File: src/rtl/cpu_pipe_pkg.sv
// Shared definitions for the CPU inter-stage pipeline registers.
//   state_t    : occupancy state of a skid-mode stage (value equals entry count)
//   DATA_W_DEF : default payload width
package cpu_pipe_pkg;

    localparam int DATA_W_DEF = 32;

    typedef enum logic [1:0] {
        ST_EMPTY = 2'd0,
        ST_ONE   = 2'd1,
        ST_FULL  = 2'd2
    } state_t;

endpackage

File: src/rtl/pipe_slot.sv
// One payload register with load enable and asynchronous active-low clear.
//   clk   : clock
//   rst_n : async clear, active low (contents go to 0)
//   load  : capture d on the rising edge
//   d     : next payload
//   q     : held payload
module pipe_slot #(
    parameter int DATA_W = 32
) (
    input  logic              clk,
    input  logic              rst_n,
    input  logic              load,
    input  logic [DATA_W-1:0] d,
    output logic [DATA_W-1:0] q
);

    always_ff @(posedge clk or negedge rst_n) begin
        if (!rst_n)
            q <= '0;
        else if (load)
            q <= d;
    end

endmodule

File: src/rtl/pipe_stage_reg.sv
// Generic inter-stage pipeline register with valid/allowin handshake,
// per-stage ready_go, synchronous flush and an optional two-entry skid mode.
//   clk, rst     : clock, asynchronous active-low reset
//   in_valid     : upstream payload valid
//   in_allowin   : this stage accepts a payload this cycle
//   in_data      : upstream payload
//   ready_go     : this stage is done with the head entry
//   flush        : drop every held entry at the next edge
//   out_valid    : head valid and ready_go
//   out_allowin  : downstream accepts
//   out_data     : head payload
//   occ          : number of held entries (0..2)
// With SKID=1 the upstream allowin is a pure function of the state flop, so
// the allowin path does not chain combinationally through this stage.
module pipe_stage_reg
    import cpu_pipe_pkg::*;
#(
    parameter int DATA_W = DATA_W_DEF,
    parameter int SKID   = 0
) (
    input  logic              clk,
    input  logic              rst,
    input  logic              in_valid,
    output logic              in_allowin,
    input  logic [DATA_W-1:0] in_data,
    input  logic              ready_go,
    input  logic              flush,
    output logic              out_valid,
    input  logic              out_allowin,
    output logic [DATA_W-1:0] out_data,
    output logic [1:0]        occ
);

    logic              head_valid;
    logic              head_load;
    logic [DATA_W-1:0] head_d;
    logic              in_fire;
    logic              out_fire;

    assign out_valid = head_valid & ready_go;
    assign in_fire   = in_valid & in_allowin;
    assign out_fire  = out_valid & out_allowin;

    pipe_slot #(.DATA_W(DATA_W)) u_head (
        .clk   (clk),
        .rst_n (rst),
        .load  (head_load),
        .d     (head_d),
        .q     (out_data)
    );

    generate
        if (SKID == 0) begin : g_single
            assign in_allowin = !head_valid | (ready_go & out_allowin);

            always_ff @(posedge clk or negedge rst) begin
                if (!rst)
                    head_valid <= 1'b0;
                else if (flush)
                    head_valid <= 1'b0;
                else if (in_allowin)
                    head_valid <= in_valid;
            end

            // Flushed fires are discarded, so the data register is left alone.
            assign head_load = in_fire & !flush;
            assign head_d    = in_data;
            assign occ       = {1'b0, head_valid};
        end else if (SKID == 1) begin : g_skid
            state_t            state;
            state_t            state_nxt;
            logic              skid_load;
            logic [DATA_W-1:0] skid_q;

            pipe_slot #(.DATA_W(DATA_W)) u_skid (
                .clk   (clk),
                .rst_n (rst),
                .load  (skid_load),
                .d     (in_data),
                .q     (skid_q)
            );

            always_ff @(posedge clk or negedge rst) begin
                if (!rst)
                    state <= ST_EMPTY;
                else
                    state <= state_nxt;
            end

            always_comb begin
                state_nxt = state;
                head_load = 1'b0;
                skid_load = 1'b0;
                head_d    = in_data;
                if (flush) begin
                    state_nxt = ST_EMPTY;
                end else begin
                    unique case (state)
                        ST_EMPTY: begin
                            if (in_fire) begin
                                state_nxt = ST_ONE;
                                head_load = 1'b1;
                            end
                        end
                        ST_ONE: begin
                            if (in_fire && out_fire) begin
                                head_load = 1'b1;
                            end else if (in_fire) begin
                                state_nxt = ST_FULL;
                                skid_load = 1'b1;
                            end else if (out_fire) begin
                                state_nxt = ST_EMPTY;
                            end
                        end
                        ST_FULL: begin
                            // in_allowin is low here, so only the drain case exists.
                            if (out_fire) begin
                                state_nxt = ST_ONE;
                                head_load = 1'b1;
                                head_d    = skid_q;
                            end
                        end
                        default: state_nxt = ST_EMPTY;
                    endcase
                end
            end

            assign head_valid = (state != ST_EMPTY);
            assign in_allowin = (state != ST_FULL);
            assign occ        = state;
        end else begin : g_bad
            $error("pipe_stage_reg: SKID must be 0 or 1");
        end
    endgenerate

endmodule

File: config.mk
export PLATFORM = ihp-sg13g2
export DESIGN_NAME = pipe_stage_reg
export DESIGN_NICKNAME = d
export VERILOG_FILES = /design/src/rtl/cpu_pipe_pkg.sv /design/src/rtl/pipe_slot.sv /design/src/rtl/pipe_stage_reg.sv
export SDC_FILE = /design/constraint.sdc
export NUM_CORES = 1
export LEC_CHECK = 0
export ABC_AREA = 1
export BUFFER_PORTS_ARGS = -buffer_cell sg13g2_buf_4
export CAP_MARGIN = 0
export CELL_PAD_IN_SITES_DETAIL_PLACEMENT = 1
export CELL_PAD_IN_SITES_GLOBAL_PLACEMENT = 2
export CORE_UTILIZATION = 26
export CTS_BUF_LIST = sg13g2_buf_8
export DETAILED_ROUTE_END_ITERATION = 12
export GPL_TIMING_DRIVEN = 0
export HOLD_SLACK_MARGIN = 0.02
export PLACE_DENSITY_LB_ADDON = 0.1
export SLEW_MARGIN = 40
export SYNTH_ARGS = -nofsm -noshare
export SYNTH_HDL_FRONTEND = slang
export SYNTH_SLANG_ARGS = --single-unit
File: constraint.sdc
create_clock -name clk -period 0.8 [get_ports clk]
set_clock_uncertainty 0.15 [all_clocks]
set_input_delay 0.12 -clock clk [delete_from_list [all_inputs] [get_ports clk]]
set_output_delay 0.12 -clock clk [all_outputs]
set_load 0.01 [all_outputs]
==> key figures, run 1 <==
Global routing
  – Global-route wire length before repair: 11.5 mm
  – Vias in the first global route: between 1,500 and 2,000
  – Initial antenna violation count: 0
  – Grt ovf: 0
  – Largest net degree at the start of global routing: 9
  – Overall Global Routing Usage: 0.0591

Timing
  – Final-report setup violation count: 36
  – Worst slew margin relative to its limit: 0.935
  – Final setup margin: -183 ps
  – Min Hold Slack: -1.61 ps
  – Max-fanout violation count: 0
  – Post-route setup TNS: -4710 ps
  – Hold violation count in the final report: 1
  – F_max: 1020 MHz
  – Unrepaired setup endpoints after global routing: yes
  – Minimum clock period after layout: a little under 1000 ps
  – Final worst-path cycle share: 1.23
  – Max Slew Vio Count: 0
  – Slew at the pin with the worst max-slew slack: 162 ps

Worst setup path
  – Critical path required time: 530 ps
  – Slowest stage cell on the critical path: dfrbpq_2
  – Reg2Reg Launch Point: head_valid
  – R2r endpoint: u_head.q[2]
  – Element type at the critical path start: flip-flop
  – CP Data Arrival Time: 710 ps
  – Reg2Reg Setup Slack: -170 ps
  – Crit-path max FO: 5
  – List of cells traversed by the critical path: nand2_2 -> buf_8 -> buf_8 -> buf_8
  – Dominant cell type by count on the critical path: buf_8
  – Slowest cell delay on critical path: 190 ps
  – R2R cell count: 6
  – Crit Path Category: flip-flop to output pin
  – Beginning of the critical path: head_valid
  – Critical path capture point type: output pin

Clock network
  – Clock tree from TritonCTS: built
  – Hold Buf Count CTS: 32
  – # H-tree levels: 3
  – Number of buffers inserted during clock tree synthesis: 9
  – CTS root buf: buf_8
  – Register clock-pin slew on the reported worst setup and hold paths: ~30 ps
  – Insertion delay to the later sink of the worst-skew pair: 170 ps
  – TritonCTS sink count: 33
  – Maximum count of clock buffers along a single path: 2

Hold path
  – Min-delay worst type: primary input to flip-flop
  – Cells on Worst Hold Path: 3
  – Worst min-delay path startpoint: in_data[21]
  – Endpoint, Worst Hold: u_head.q[21]

Placement
  – Gpl congestion: 0.508
  – Port Buffer Count: 72
  – Total half-perimeter wirelength after legalization and detailed placement: 5.63 mm
  – Post-Place Worst Slack: -405 ps
  – Cell count after placement: roughly 240

Final layout
  – Area grow syn2layout: 90.8%
  – Most common library cell in the layout ignoring fill and taps: buf_4
  – Number of nets in the layout: 327
  – Antenna diode count: 0
  – Commonest non-fill, non-tap cells in the layout: buf_4, nand2_1, nand3_1, dlygate4sd3_1, dfrbpq_1
  – Post-route insts no fill: 294
  – Filler cells: 609
  – Share of post-route cells with drive strength above 1: 0.449
  – Total area of sequential cells: 1620 µm²
  – Combined area of the multi-input logic cells: 878 µm²

Power and ir drop
  – Sequential fraction of design power: 0.537
  – Final Power: 4.91 mW
  – Part of the total power dissipated in combinational logic: 0.190
  – Cell Pwr Density: around 1000 nW/µm²
  – Internal: 3.98 mW
  – Part of the power in the clock network: 0.273
  – Switch share: 0.190
  – Largest vdd supply drop: roughly 0.013 V
  – Switching power: 931 µW
  – Cell leakage power: a little over 300 nW

Outcome
  – Run status: complete, but fails checks
  – Violations in the final reports: negative hold slack, negative setup slack

Routing
  – Initial DRC count: 48
  – First-pass iteration count of the detailed router: 4
  – Average wire per cell in the routed design: 25.5 µm
  – Via density: 4.85
  – Total Wirelength: 7.49 mm
  – Antenna Nets Post-Route: 0
  – Remaining DRCs: 0
  – Via total after detailed routing: 1,426

Synthesis
  – Number of warnings issued by yosys: 1
  – Mapped Area: around 2600 µm²
  – Number of synthesized register bits: 33
  – Net count after synthesis: 187
  – Syn avg cell area: 17.1 µm²
  – Share of synthesized area occupied by flip-flops and latches: 0.633
  – Post-Syn Instances: 149
  – Synth unique cells: 11

Floorplanning
  – Top Ports: 74
  – Die area: 18,000 µm²
  – Placeable Area: roughly 9300 µm²
  – Chip height: 134 µm
  – Width of the chip: 134 µm
  – Number of core rows: 25
  – Tap cells: 0
  – Initial cell density of the core: 0.275

Flow run
  – # Max-Cap Violations: 0
cell type report:
type                       count  area share
buffer                         9      0.0201
clock buffer                   9      0.0436
clock inverter                 7     0.00782
inverter                       2     0.00261
multi-input combinational    102       0.180
sequential                    33       0.332
tie                            1     0.00149
timing repair buffer         131       0.412
cells by family after synthesis:
group | count (synthesis) | synth area share
buffers and inverters | 13 | 0.0462
other | 1 | 0.00284
and+or+nand+nor | 101 | 0.314
AOI/OAI and AO/OA | 1 | 0.00355
DFF | 33 | 0.633
what timing repair did:
item,in CTS,in global routing
pin swaps,1,3
resized for setup,47,20
setup buffers,8,6
setup endpoints to repair,44,44
hold endpoints to repair,33,2
synthesized netlist by cell type:
master,number,area share
inv_1,2,0.0043
tielo,1,0.0028
buf_2,3,0.011
nor2_2,1,0.0043
nand3_1,32,0.11
dfrbpq_1,33,0.63
buf_4,3,0.017
a21oi_1,1,0.0036
buf_1,5,0.014
nand2_2,2,0.0085
nand2_1,66,0.19
critical path: cells and delay by family (launching register included):
family / cells / cell delay [ps]
buffers and inverters: 3 / 250
and+or+nand+nor: 1 / 110
DFF: 1 / 190
state kept, by name (all words and copies together), names as in the netlist:
register / cells
u_head.q: 32
head_valid: 1
power groups by stage:
stage | clock network (mW) | registers [mW] | logic [mW]
after global placement | 0 | 2.63 | 0.695
after CTS | 1.37 | 2.63 | 0.927
after global routing | 1.45 | 2.66 | 1.01
after detailed placement | 0 | 2.64 | 0.731
final | 1.34 | 2.64 | 0.931
after floorplan | 0 | 2.67 | 0.173
worst max-delay path by stage:
| stage | to | slack [ps] | cells after the start |
|---|---|---|---|
| floorplan | u_head.q[0] | 0.07 | 5 |
| global placement | u_head.q[10] | -200 | 6 |
| detailed placement | u_head.q[16] | -410 | 4 |
| CTS | in_allowin | -190 | 4 |
| global route | in_allowin | -240 | 4 |
| finish | in_allowin | -180 | 4 |
stage by stage:
stage	cell area, µm²	utilization
after global placement	3600	0.387
after floorplan	2550	-
after CTS	4810	0.517
after global routing	4870	0.524
after detailed placement	3700	0.398
final	4870	0.524
per-layer routing:
layer | global-route usage | vias to the layer above | routed length [µm]
Metal5 | 0 | - | 0
Metal4 | 0 | 0 | 7
Metal2 | 0.159 | 636 | 4440
Metal3 | 0.0862 | 2 | 3030
Metal1 | - | 788 | -
Note: power is estimated with default switching activity, not from simulation.
==> run 2: changes to the inputs <==
--- a/config.mk
+++ b/config.mk
@@ -11,5 +11,5 @@
 export CELL_PAD_IN_SITES_DETAIL_PLACEMENT = 1
 export CELL_PAD_IN_SITES_GLOBAL_PLACEMENT = 2
-export CORE_UTILIZATION = 26
+export CORE_UTILIZATION = 29
 export CTS_BUF_LIST = sg13g2_buf_8
 export DETAILED_ROUTE_END_ITERATION = 12
@@ -17,6 +17,8 @@
 export HOLD_SLACK_MARGIN = 0.02
 export PLACE_DENSITY_LB_ADDON = 0.1
+export RECOVER_POWER = 25
 export SLEW_MARGIN = 40
 export SYNTH_ARGS = -nofsm -noshare
 export SYNTH_HDL_FRONTEND = slang
+export SYNTH_HIERARCHICAL = 1
 export SYNTH_SLANG_ARGS = --single-unit
==> constraint.sdc (replaced) <==
create_clock -name clk -period 0.8 [get_ports clk]
set_clock_uncertainty 0.15 [all_clocks]
set_input_delay 0.2 -clock clk [delete_from_list [all_inputs] [get_ports clk]]
set_output_delay 0.2 -clock clk [all_outputs]
set_load 0.01 [all_outputs]
==> run 2 against run 1 <==
Against the previous run:
- largest power group unchanged
- sequential power up 4%
- the flow finishes with violations (negative setup slack)
- register-to-register slack improved by 30 ps
- final cell count is 0.68% lower
- global-route usage fell by 0.27 points
- fmax rose by 4.3%
- clock power barely moved
- cell area up 11%
==> key figures, run 2 <==
Final layout
  – Number of nets in the layout: 325 (-0.61%)
  – Antenna diode count: 0 (unchanged)
  – Most common library cell in the layout ignoring fill and taps: nand2_2
  – Max FFs per register: 32 (unchanged)
  – Largest registers in the final layout: u_head/q (32), head_valid (1)
  – Area grow syn2layout: 84.9%
  – Filler cells: 615 (+0.99%)
  – Commonest non-fill, non-tap cells in the layout: nand2_2, buf_1, buf_4, buf_8, dfrbpq_2
  – Layout Cell Area excl Fill: 5390 µm² (+11%)
  – Share of post-route cells with drive strength above 1: 0.726 (+0.277)
  – Post-layout utilization of the core: 0.549 (+0.0253)
  – Top reg by flops: u_head/q

Routing
  – Antenna Nets Post-Route: 0 (unchanged)
  – Via density: 4.49 (-7.4%)
  – Average wire per cell in the routed design: 24.6 µm (-3.6%)
  – Initial DRC count: 25 (-48%)
  – Via total after detailed routing: 1,311 (-8.1%)
  – Total Wirelength: 7.17 mm (-4.2%)
  – First-pass iteration count of the detailed router: 3 (-1)
  – Remaining DRCs: 0 (unchanged)

Synthesis
  – Post-synthesis mux area share: 0 (unchanged)
  – Leading post-synthesis cells by cell area: dfrbpq_1, nand2_2, nand2_1
  – Largest family of logic cells by synthesized area: simple AND/OR/NAND/NOR gates
  – Yosys top cell by area: dfrbpq_1
  – Share of synthesized cell area in and, or, nand and nor gates: 0.332 (+0.0177)
  – Net count after synthesis: 187 (unchanged)
  – Ys flop type: dfrbpq_1
  – Compound-Gate Fraction of Synth Area: 0.00311 (-0.000440)
  – Number of synthesized register bits: 33 (unchanged)
  – Leading post-synthesis cells by instance count: nand2_2, nand2_1, dfrbpq_1
  – Share of synthesized area occupied by flip-flops and latches: 0.555 (-0.0785)
  – Fraction of synthesized cell area in xor and xnor cells: 0 (unchanged)
  – Post-Syn Instances: 149 (unchanged)
  – Syn avg cell area: 19.6 µm² (+14%)
  – Number of warnings issued by yosys: 4 (+3)
  – Cell with the most instances after synthesis: nand2_2
  – Synth unique cells: 12 (+1)
  – Mapped Area: 2910 µm² (+14%)
  – Share of the synthesized area in the top cell type: 0.555 (-0.0785)

Floorplanning
  – Tap cells: 0 (unchanged)
  – Placeable Area: 9810 µm² (+5.5%)
  – Number of core rows: 26 (+4.0%)
  – Chip height: 135 µm (+0.86%)
  – Die area: 18,300 µm² (+1.7%)
  – Width of the chip: 135 µm (+0.86%)
  – Top Ports: 74 (unchanged)
  – Initial cell density of the core: 0.297 (+0.0224)

Clock network
  – Maximum count of clock buffers along a single path: 2 (unchanged)
  – Insertion delay to the later sink of the worst-skew pair: 170 ps (about the same)
  – Clock tree from TritonCTS: built
  – Hold Buf Count CTS: 0 (-100%)
  – TritonCTS sink count: 33 (unchanged)
  – Register clock-pin slew on the reported worst setup and hold paths: 30 ps (about the same)
  – # H-tree levels: 3 (unchanged)
  – Number of buffers inserted during clock tree synthesis: 9 (unchanged)
  – CTS root buf: buf_8

Outcome
  – Run status: complete, but fails checks
  – Violations in the final reports: negative setup slack

Worst setup path
  – R2R cell count: 7 (+1)
  – Slowest cell delay on critical path: 200 ps (about the same)
  – Worst setup path end: u_head/q[20]
  – Dominant cell type by count on the critical path: buf_16
  – Critical path required time: 700 ps (+170 ps)
  – CP Data Arrival Time: 850 ps (+140 ps)
  – R2r endpoint: u_head/q[20]
  – Crit Path Category: flip-flop to flip-flop
  – Critical path capture point type: flip-flop
  – Beginning of the critical path: head_valid
  – Element type at the critical path start: flip-flop
  – List of cells traversed by the critical path: a21oi_2 -> buf_16 -> inv_16 -> buf_16 -> buf_16 -> nand2_2 -> nand2_2
  – Reg2Reg Launch Point: head_valid
  – Reg2Reg Setup Slack: -140 ps (+30 ps)
  – Slowest stage cell on the critical path: dfrbpq_2
  – Crit-path max FO: 8 (+3)

Timing
  – F_max: 1060 MHz (+4.3%)
  – Post-route setup TNS: -5000 ps (-297 ps)
  – Max-fanout violation count: 0 (unchanged)
  – Final setup margin: -142 ps (+40.2 ps)
  – Hold violation count in the final report: 0 (-1)
  – Final-report setup violation count: 54 (+50%)
  – Worst slew margin relative to its limit: 0.941 (+0.00552)
  – Max Slew Vio Count: 0 (unchanged)
  – Slew at the pin with the worst max-slew slack: 148 ps (-13.8 ps)
  – Minimum clock period after layout: 942 ps (-40.2 ps)
  – Final worst-path cycle share: 1.18 (-0.0502)
  – Unrepaired setup endpoints after global routing: yes
  – Min Hold Slack: 43.2 ps (+44.8 ps)

Global routing
  – Initial antenna violation count: 0 (unchanged)
  – Largest net degree at the start of global routing: 9 (unchanged)
  – Vias in the first global route: 1,486 (-11%)
  – Grt ovf: 0 (unchanged)
  – Overall Global Routing Usage: 0.0563 (-0.00274)
  – Global-route wire length before repair: 10.8 mm (-6.1%)

Flow run
  – # Max-Cap Violations: 0 (unchanged)

Placement
  – Total half-perimeter wirelength after legalization and detailed placement: 5.35 mm (-5.0%)
  – Port Buffer Count: 72 (unchanged)
  – Area of placed instances: 4060 µm² (+9.6%)
  – Gpl congestion: 0.514 (+1.1%)

Power and ir drop
  – Cell Pwr Density: 1020 nW/µm² (+1.3%)
  – Largest vdd supply drop: 0.00563 V (-57%)
  – Cell leakage power: 321 nW (+6.3%)

Hold path
  – Min-delay worst type: primary input to flip-flop
==> run 2: cell types whose count changed in the layout (fill, tap and decap cells not counted), sizes merged <==
cell	before	now
buf	117	145
inv	9	10
nand3	32	1
nand2	68	101
dlygate4sd3	32	0
nor2	1	0
==> run 2: where the power goes <==
group	internal (mW)	switching (mW)	total (mW)
clock	0.851	0.501	1.35
sequential	2.62	0.129	2.75
combinational	0.943	0.453	1.40
total	4.42	1.08	5.50
==> run 2: cells by family after synthesis <==
family | after synthesis
AND/OR/NAND/NOR | 102
flip-flops | 33
buffers and inverters | 12
AO/OA/AOI/OAI | 1
other | 1
==> run 2: layout make-up <==
cell class,count,area (µm²),area share
Clock inverter,7,38.1,0.00707
Clock buffer,9,212,0.0394
Sequential cell,33,1670,0.310
Buffer,9,310,0.0576
Tie cell,1,7.26,0.00135
Multi-Input combinational cell,103,1040,0.193
Inverter,3,58.1,0.0108
Timing Repair Buffer,127,2050,0.381
==> run 2: how the worst min path moves through the flow <==
stage / from / to / slack (ps) / cells past startpoint
floorplan: u_head/q[29] / u_head/q[29] / 140 / 2
global placement: u_head/q[25] / u_head/q[25] / 130 / 2
detailed placement: u_head/q[21] / u_head/q[21] / 130 / 2
CTS: in_data[6] / u_head/q[6] / 30 / 3
global route: in_data[6] / u_head/q[6] / 30 / 3
finish: in_data[3] / u_head/q[3] / 40 / 3
==> run 2: timing repair <==
action / 4_1_cts / 5_1_grt
gates resized for setup: 107 / 10
hold endpoints to repair: 0 / 0
pin swaps: 3 / 2
gates cloned: 0 / 0
setup buffers: 23 / 22
endpoints found under the setup margin: 97 / 75
==> run 2: per-layer routing <==
| metal | wire (µm) | GRT usage |
|---|---|---|
| Metal5 | 0 | 0 |
| Metal4 | 0 | 0 |
| Metal3 | 2810 | 0.0827 |
| Metal2 | 4360 | 0.151 |
==> run 2: critical path: cells and delay by family, from the launching register on <==
| kind | cells | cell delay (ps) |
|---|---|---|
| compound gates | 1 | 100 |
| buf+inv | 4 | 290 |
| flops | 1 | 200 |
| simple gates | 2 | 80 |
==> run 2: through the flow <==
| stage | instances | worst slack (ps) | total power [mW] |
|---|---|---|---|
| floorplan | 149 | -102 | 3.05 |
| global placement | 221 | -212 | 3.55 |
| detailed placement | 232 | -518 | 3.60 |
| CTS | 270 | -151 | 5.45 |
| global route | 292 | -184 | 5.73 |
| finish | 292 | -142 | 5.50 |
==> run 3: changes to the inputs <==
ABC_AREA = default   (was 1)
CORE_UTILIZATION = 30   (was 29)
HOLD_SLACK_MARGIN = 0.03   (was 0.02)
SKIP_LAST_GASP = 1   (was default)
==> run 3 against run 2 <==
Against the previous run:
- the flow still finishes with violations (negative setup slack)
- flip-flop and latch count is the same
- utilization grew 3.1 points
- hold slack gained 30 ps
- combinational power shrank 9%
- first-iteration DRC count grew 76%
- non-clock buffer count shrank 14
- final cell count shrank 27%
- setup slack lost 40 ps
- fmax shrank 4.1%
- highest routed layer is now Metal4
==> key figures, run 3 <==
Timing
  – Hold violation count in the final report: 0 (unchanged)
  – Final-report setup violation count: 44 (-19%)
  – Final setup margin: -182 ps (-39.9 ps)
  – Max Slew Vio Count: 0 (unchanged)
  – Final worst-path cycle share: 1.23 (+0.0498)
  – Max-fanout violation count: 0 (unchanged)
  – Minimum clock period after layout: 982 ps (+39.9 ps)
  – Worst slew margin relative to its limit: 0.903 (-0.0380)
  – F_max: 1020 MHz (-4.1%)
  – Min Hold Slack: 72.8 ps (+29.6 ps)
  – Slew at the pin with the worst max-slew slack: 243 ps (+95.4 ps)
  – Unrepaired setup endpoints after global routing: yes

Synthesis
  – Share of synthesized area occupied by flip-flops and latches: 0.650 (+0.0956)
  – Ys flop type: dfrbpq_1
  – Share of the synthesized area in the top cell type: 0.650 (+0.0956)
  – Number of synthesized register bits: 33 (unchanged)
  – Net count after synthesis: 119 (-36%)
  – Syn avg cell area: 30.7 µm² (+57%)
  – Yosys top cell by area: dfrbpq_1
  – Number of warnings issued by yosys: 4 (unchanged)
  – Leading post-synthesis cells by cell area: dfrbpq_1, mux2_1, buf_16
  – Mapped Area: 2490 µm² (-15%)
  – Post-Syn Instances: 81 (-46%)
  – Cell with the most instances after synthesis: dfrbpq_1
  – Synth unique cells: 14 (+2)
  – Leading post-synthesis cells by instance count: dfrbpq_1, mux2_1, buf_16

Flow run
  – # Max-Cap Violations: 0 (unchanged)

Placement
  – Post-Place Worst Slack: -552 ps (-33.5 ps)
  – Total half-perimeter wirelength after legalization and detailed placement: 4.55 mm (-15%)
  – Port Buffer Count: 72 (unchanged)
  – Gpl congestion: 0.524 (+1.9%)

Global routing
  – Global-route wire length before repair: 8.99 mm (-17%)
  – Largest net degree at the start of global routing: 9 (unchanged)
  – Overall Global Routing Usage: 0.0554 (-0.000941)
  – Initial antenna violation count: 0 (unchanged)
  – Vias in the first global route: 1,163 (-22%)
  – Grt ovf: 0 (unchanged)

Floorplanning
  – Die area: 15,900 µm² (-13%)
  – Placeable Area: 7890 µm² (-20%)
  – Width of the chip: 126 µm (-6.8%)
  – Top Ports: 74 (unchanged)
  – Initial cell density of the core: 0.315 (+0.0182)
  – Number of core rows: 23 (-12%)
  – Chip height: 126 µm (-6.8%)
  – Tap cells: 0 (unchanged)

Clock network
  – Number of buffers inserted during clock tree synthesis: 9 (unchanged)
  – Hold Buf Count CTS: 0 (unchanged)
  – Maximum count of clock buffers along a single path: 2 (unchanged)
  – # H-tree levels: 3 (unchanged)
  – Clock tree from TritonCTS: built
  – CTS root buf: buf_8
  – Insertion delay to the later sink of the worst-skew pair: 170 ps (about the same)
  – Register clock-pin slew on the reported worst setup and hold paths: 30 ps (about the same)
  – TritonCTS sink count: 33 (unchanged)

Outcome
  – Violations in the final reports: negative setup slack
  – Run status: complete, but fails checks

Worst setup path
  – CP Data Arrival Time: 880 ps (+30 ps)
  – Critical path required time: 700 ps (about the same)
  – Crit Path Category: flip-flop to flip-flop
  – Critical path capture point type: flip-flop
  – Element type at the critical path start: flip-flop
  – Crit-path max FO: 8 (unchanged)
  – List of cells traversed by the critical path: a21oi_2 -> buf_16 -> buf_16 -> buf_16 -> mux2_1
  – Dominant cell type by count on the critical path: buf_16
  – Delay-heaviest family, CP: buffers and inverters
  – Crit path buf inv count: 3 (-1)
  – Slowest stage cell on the critical path: dfrbpq_2
  – Reg2Reg Setup Slack: -180 ps (-40 ps)
  – Slowest cell delay on critical path: 200 ps (about the same)

Power and ir drop
  – Largest vdd supply drop: 0.0113 V (+100%)
  – Cell leakage power: 248 nW (-23%)
  – Cell Pwr Density: 1190 nW/µm² (+16%)

Final layout
  – Post-layout utilization of the core: 0.580 (+0.0314)
  – Filler cells: 452 (-27%)
  – Share of post-route cells with drive strength above 1: 0.587 (-0.139)
  – Largest registers in the final layout: u_head/q (32), head_valid (1)
  – Combined area of the multi-input logic cells: 666 µm² (-36%)
  – Number of nets in the layout: 246 (-24%)
  – Total area of sequential cells: 1670 µm² (+0.22%)
  – Area grow syn2layout: 84.2%
  – Antenna diode count: 0 (unchanged)
  – Top reg by flops: u_head/q
  – Max FFs per register: 32 (unchanged)
  – Commonest non-fill, non-tap cells in the layout: buf_1, buf_8, buf_4, dfrbpq_2, mux2_1

Routing
  – Antenna Nets Post-Route: 0 (unchanged)
  – Metal4 WL post-DR: 17 µm (+17 µm)
  – Via density: 4.73 (+5.4%)
  – Total Wirelength: 6.63 mm (-7.5%)
  – Via total after detailed routing: 1,008 (-23%)
  – Metal2 Routed Length: 4.04 mm (-7.4%)
  – First-pass iteration count of the detailed router: 4 (+1)
  – Average wire per cell in the routed design: 31.1 µm (+27%)
  – Remaining DRCs: 0 (unchanged)
  – Metal3 routed wirelength: 2.58 mm (-8.3%)
  – Initial DRC count: 44 (+76%)

Hold path
  – Min-delay worst type: primary input to flip-flop
## run 3: power by group
group	internal, mW	switching, mW
registers	2.65	0.150
clock network	0.851	0.508
logic	0.944	0.334
total	4.44	0.992
## run 3: worst register-to-register path, delay by kind of cell, from the launching register on
family / cells / stage delay (ps)
flops: 1 / 200
mux: 1 / 160
compound gates: 1 / 110
buf+inv: 3 / 250
## run 3: worst paths after layout
path | start | endpoint | cells after the start
setup / recovery | head_valid | u_head/q[19] | 5
min in group asynchronous | rst | u_head/q[19] | 1
max in group asynchronous | rst | u_head/q[1] | 3
hold reg to reg | u_head/q[17] | u_head/q[17] | 1
setup reg to reg | head_valid | u_head/q[19] | 5
hold / removal | in_data[12] | u_head/q[12] | 2
## run 3: cell families after synthesis
| family | synth area share |
|---|---|
| mux | 0.235 |
| buf+inv | 0.0810 |
| compound gates | 0.00365 |
| other cells | 0.00292 |
| simple gates | 0.0270 |
| flops | 0.650 |
## run 3: per-layer routing
metal / global-route usage / vias to the layer above / part of all wire
Metal5: 0 / - / 0
Metal4: 0 / 0 / 0.0026
Metal3: 0.0816 / 2 / 0.39
Metal2: 0.148 / 444 / 0.61
Metal1: - / 562 / -
## run 3: area by class of cell
| cell class | instances | share of cell area |
|---|---|---|
| Timing Repair Buffer | 117 | 0.390 |
| Tie cell | 1 | 0.00159 |
| Clock inverter | 7 | 0.00832 |
| Buffer | 5 | 0.0412 |
| Clock buffer | 9 | 0.0464 |
| Sequential cell | 33 | 0.366 |
| Inverter | 1 | 0.00119 |
| Multi-Input combinational cell | 40 | 0.145 |
## run 3: through the flow
step           power [mW]  setup TNS, ps  area (µm²)  instances
6_report             5.43          -5560        4580        213
5_1_grt              5.66          -7640        4580        213
4_1_cts              5.26          -5250        4360        199
3_5_place_dp         3.54         -23540        3590        161
3_3_place_gp         3.51          -8530        3540        153
2_1_floorplan        2.98          -5310        2490         81
## run 3: repair_timing
item | in CTS | in global routing
pin swaps | 2 | 0
setup buffers | 24 | 14
resized for setup | 58 | 24
setup endpoints to repair | 98 | 67
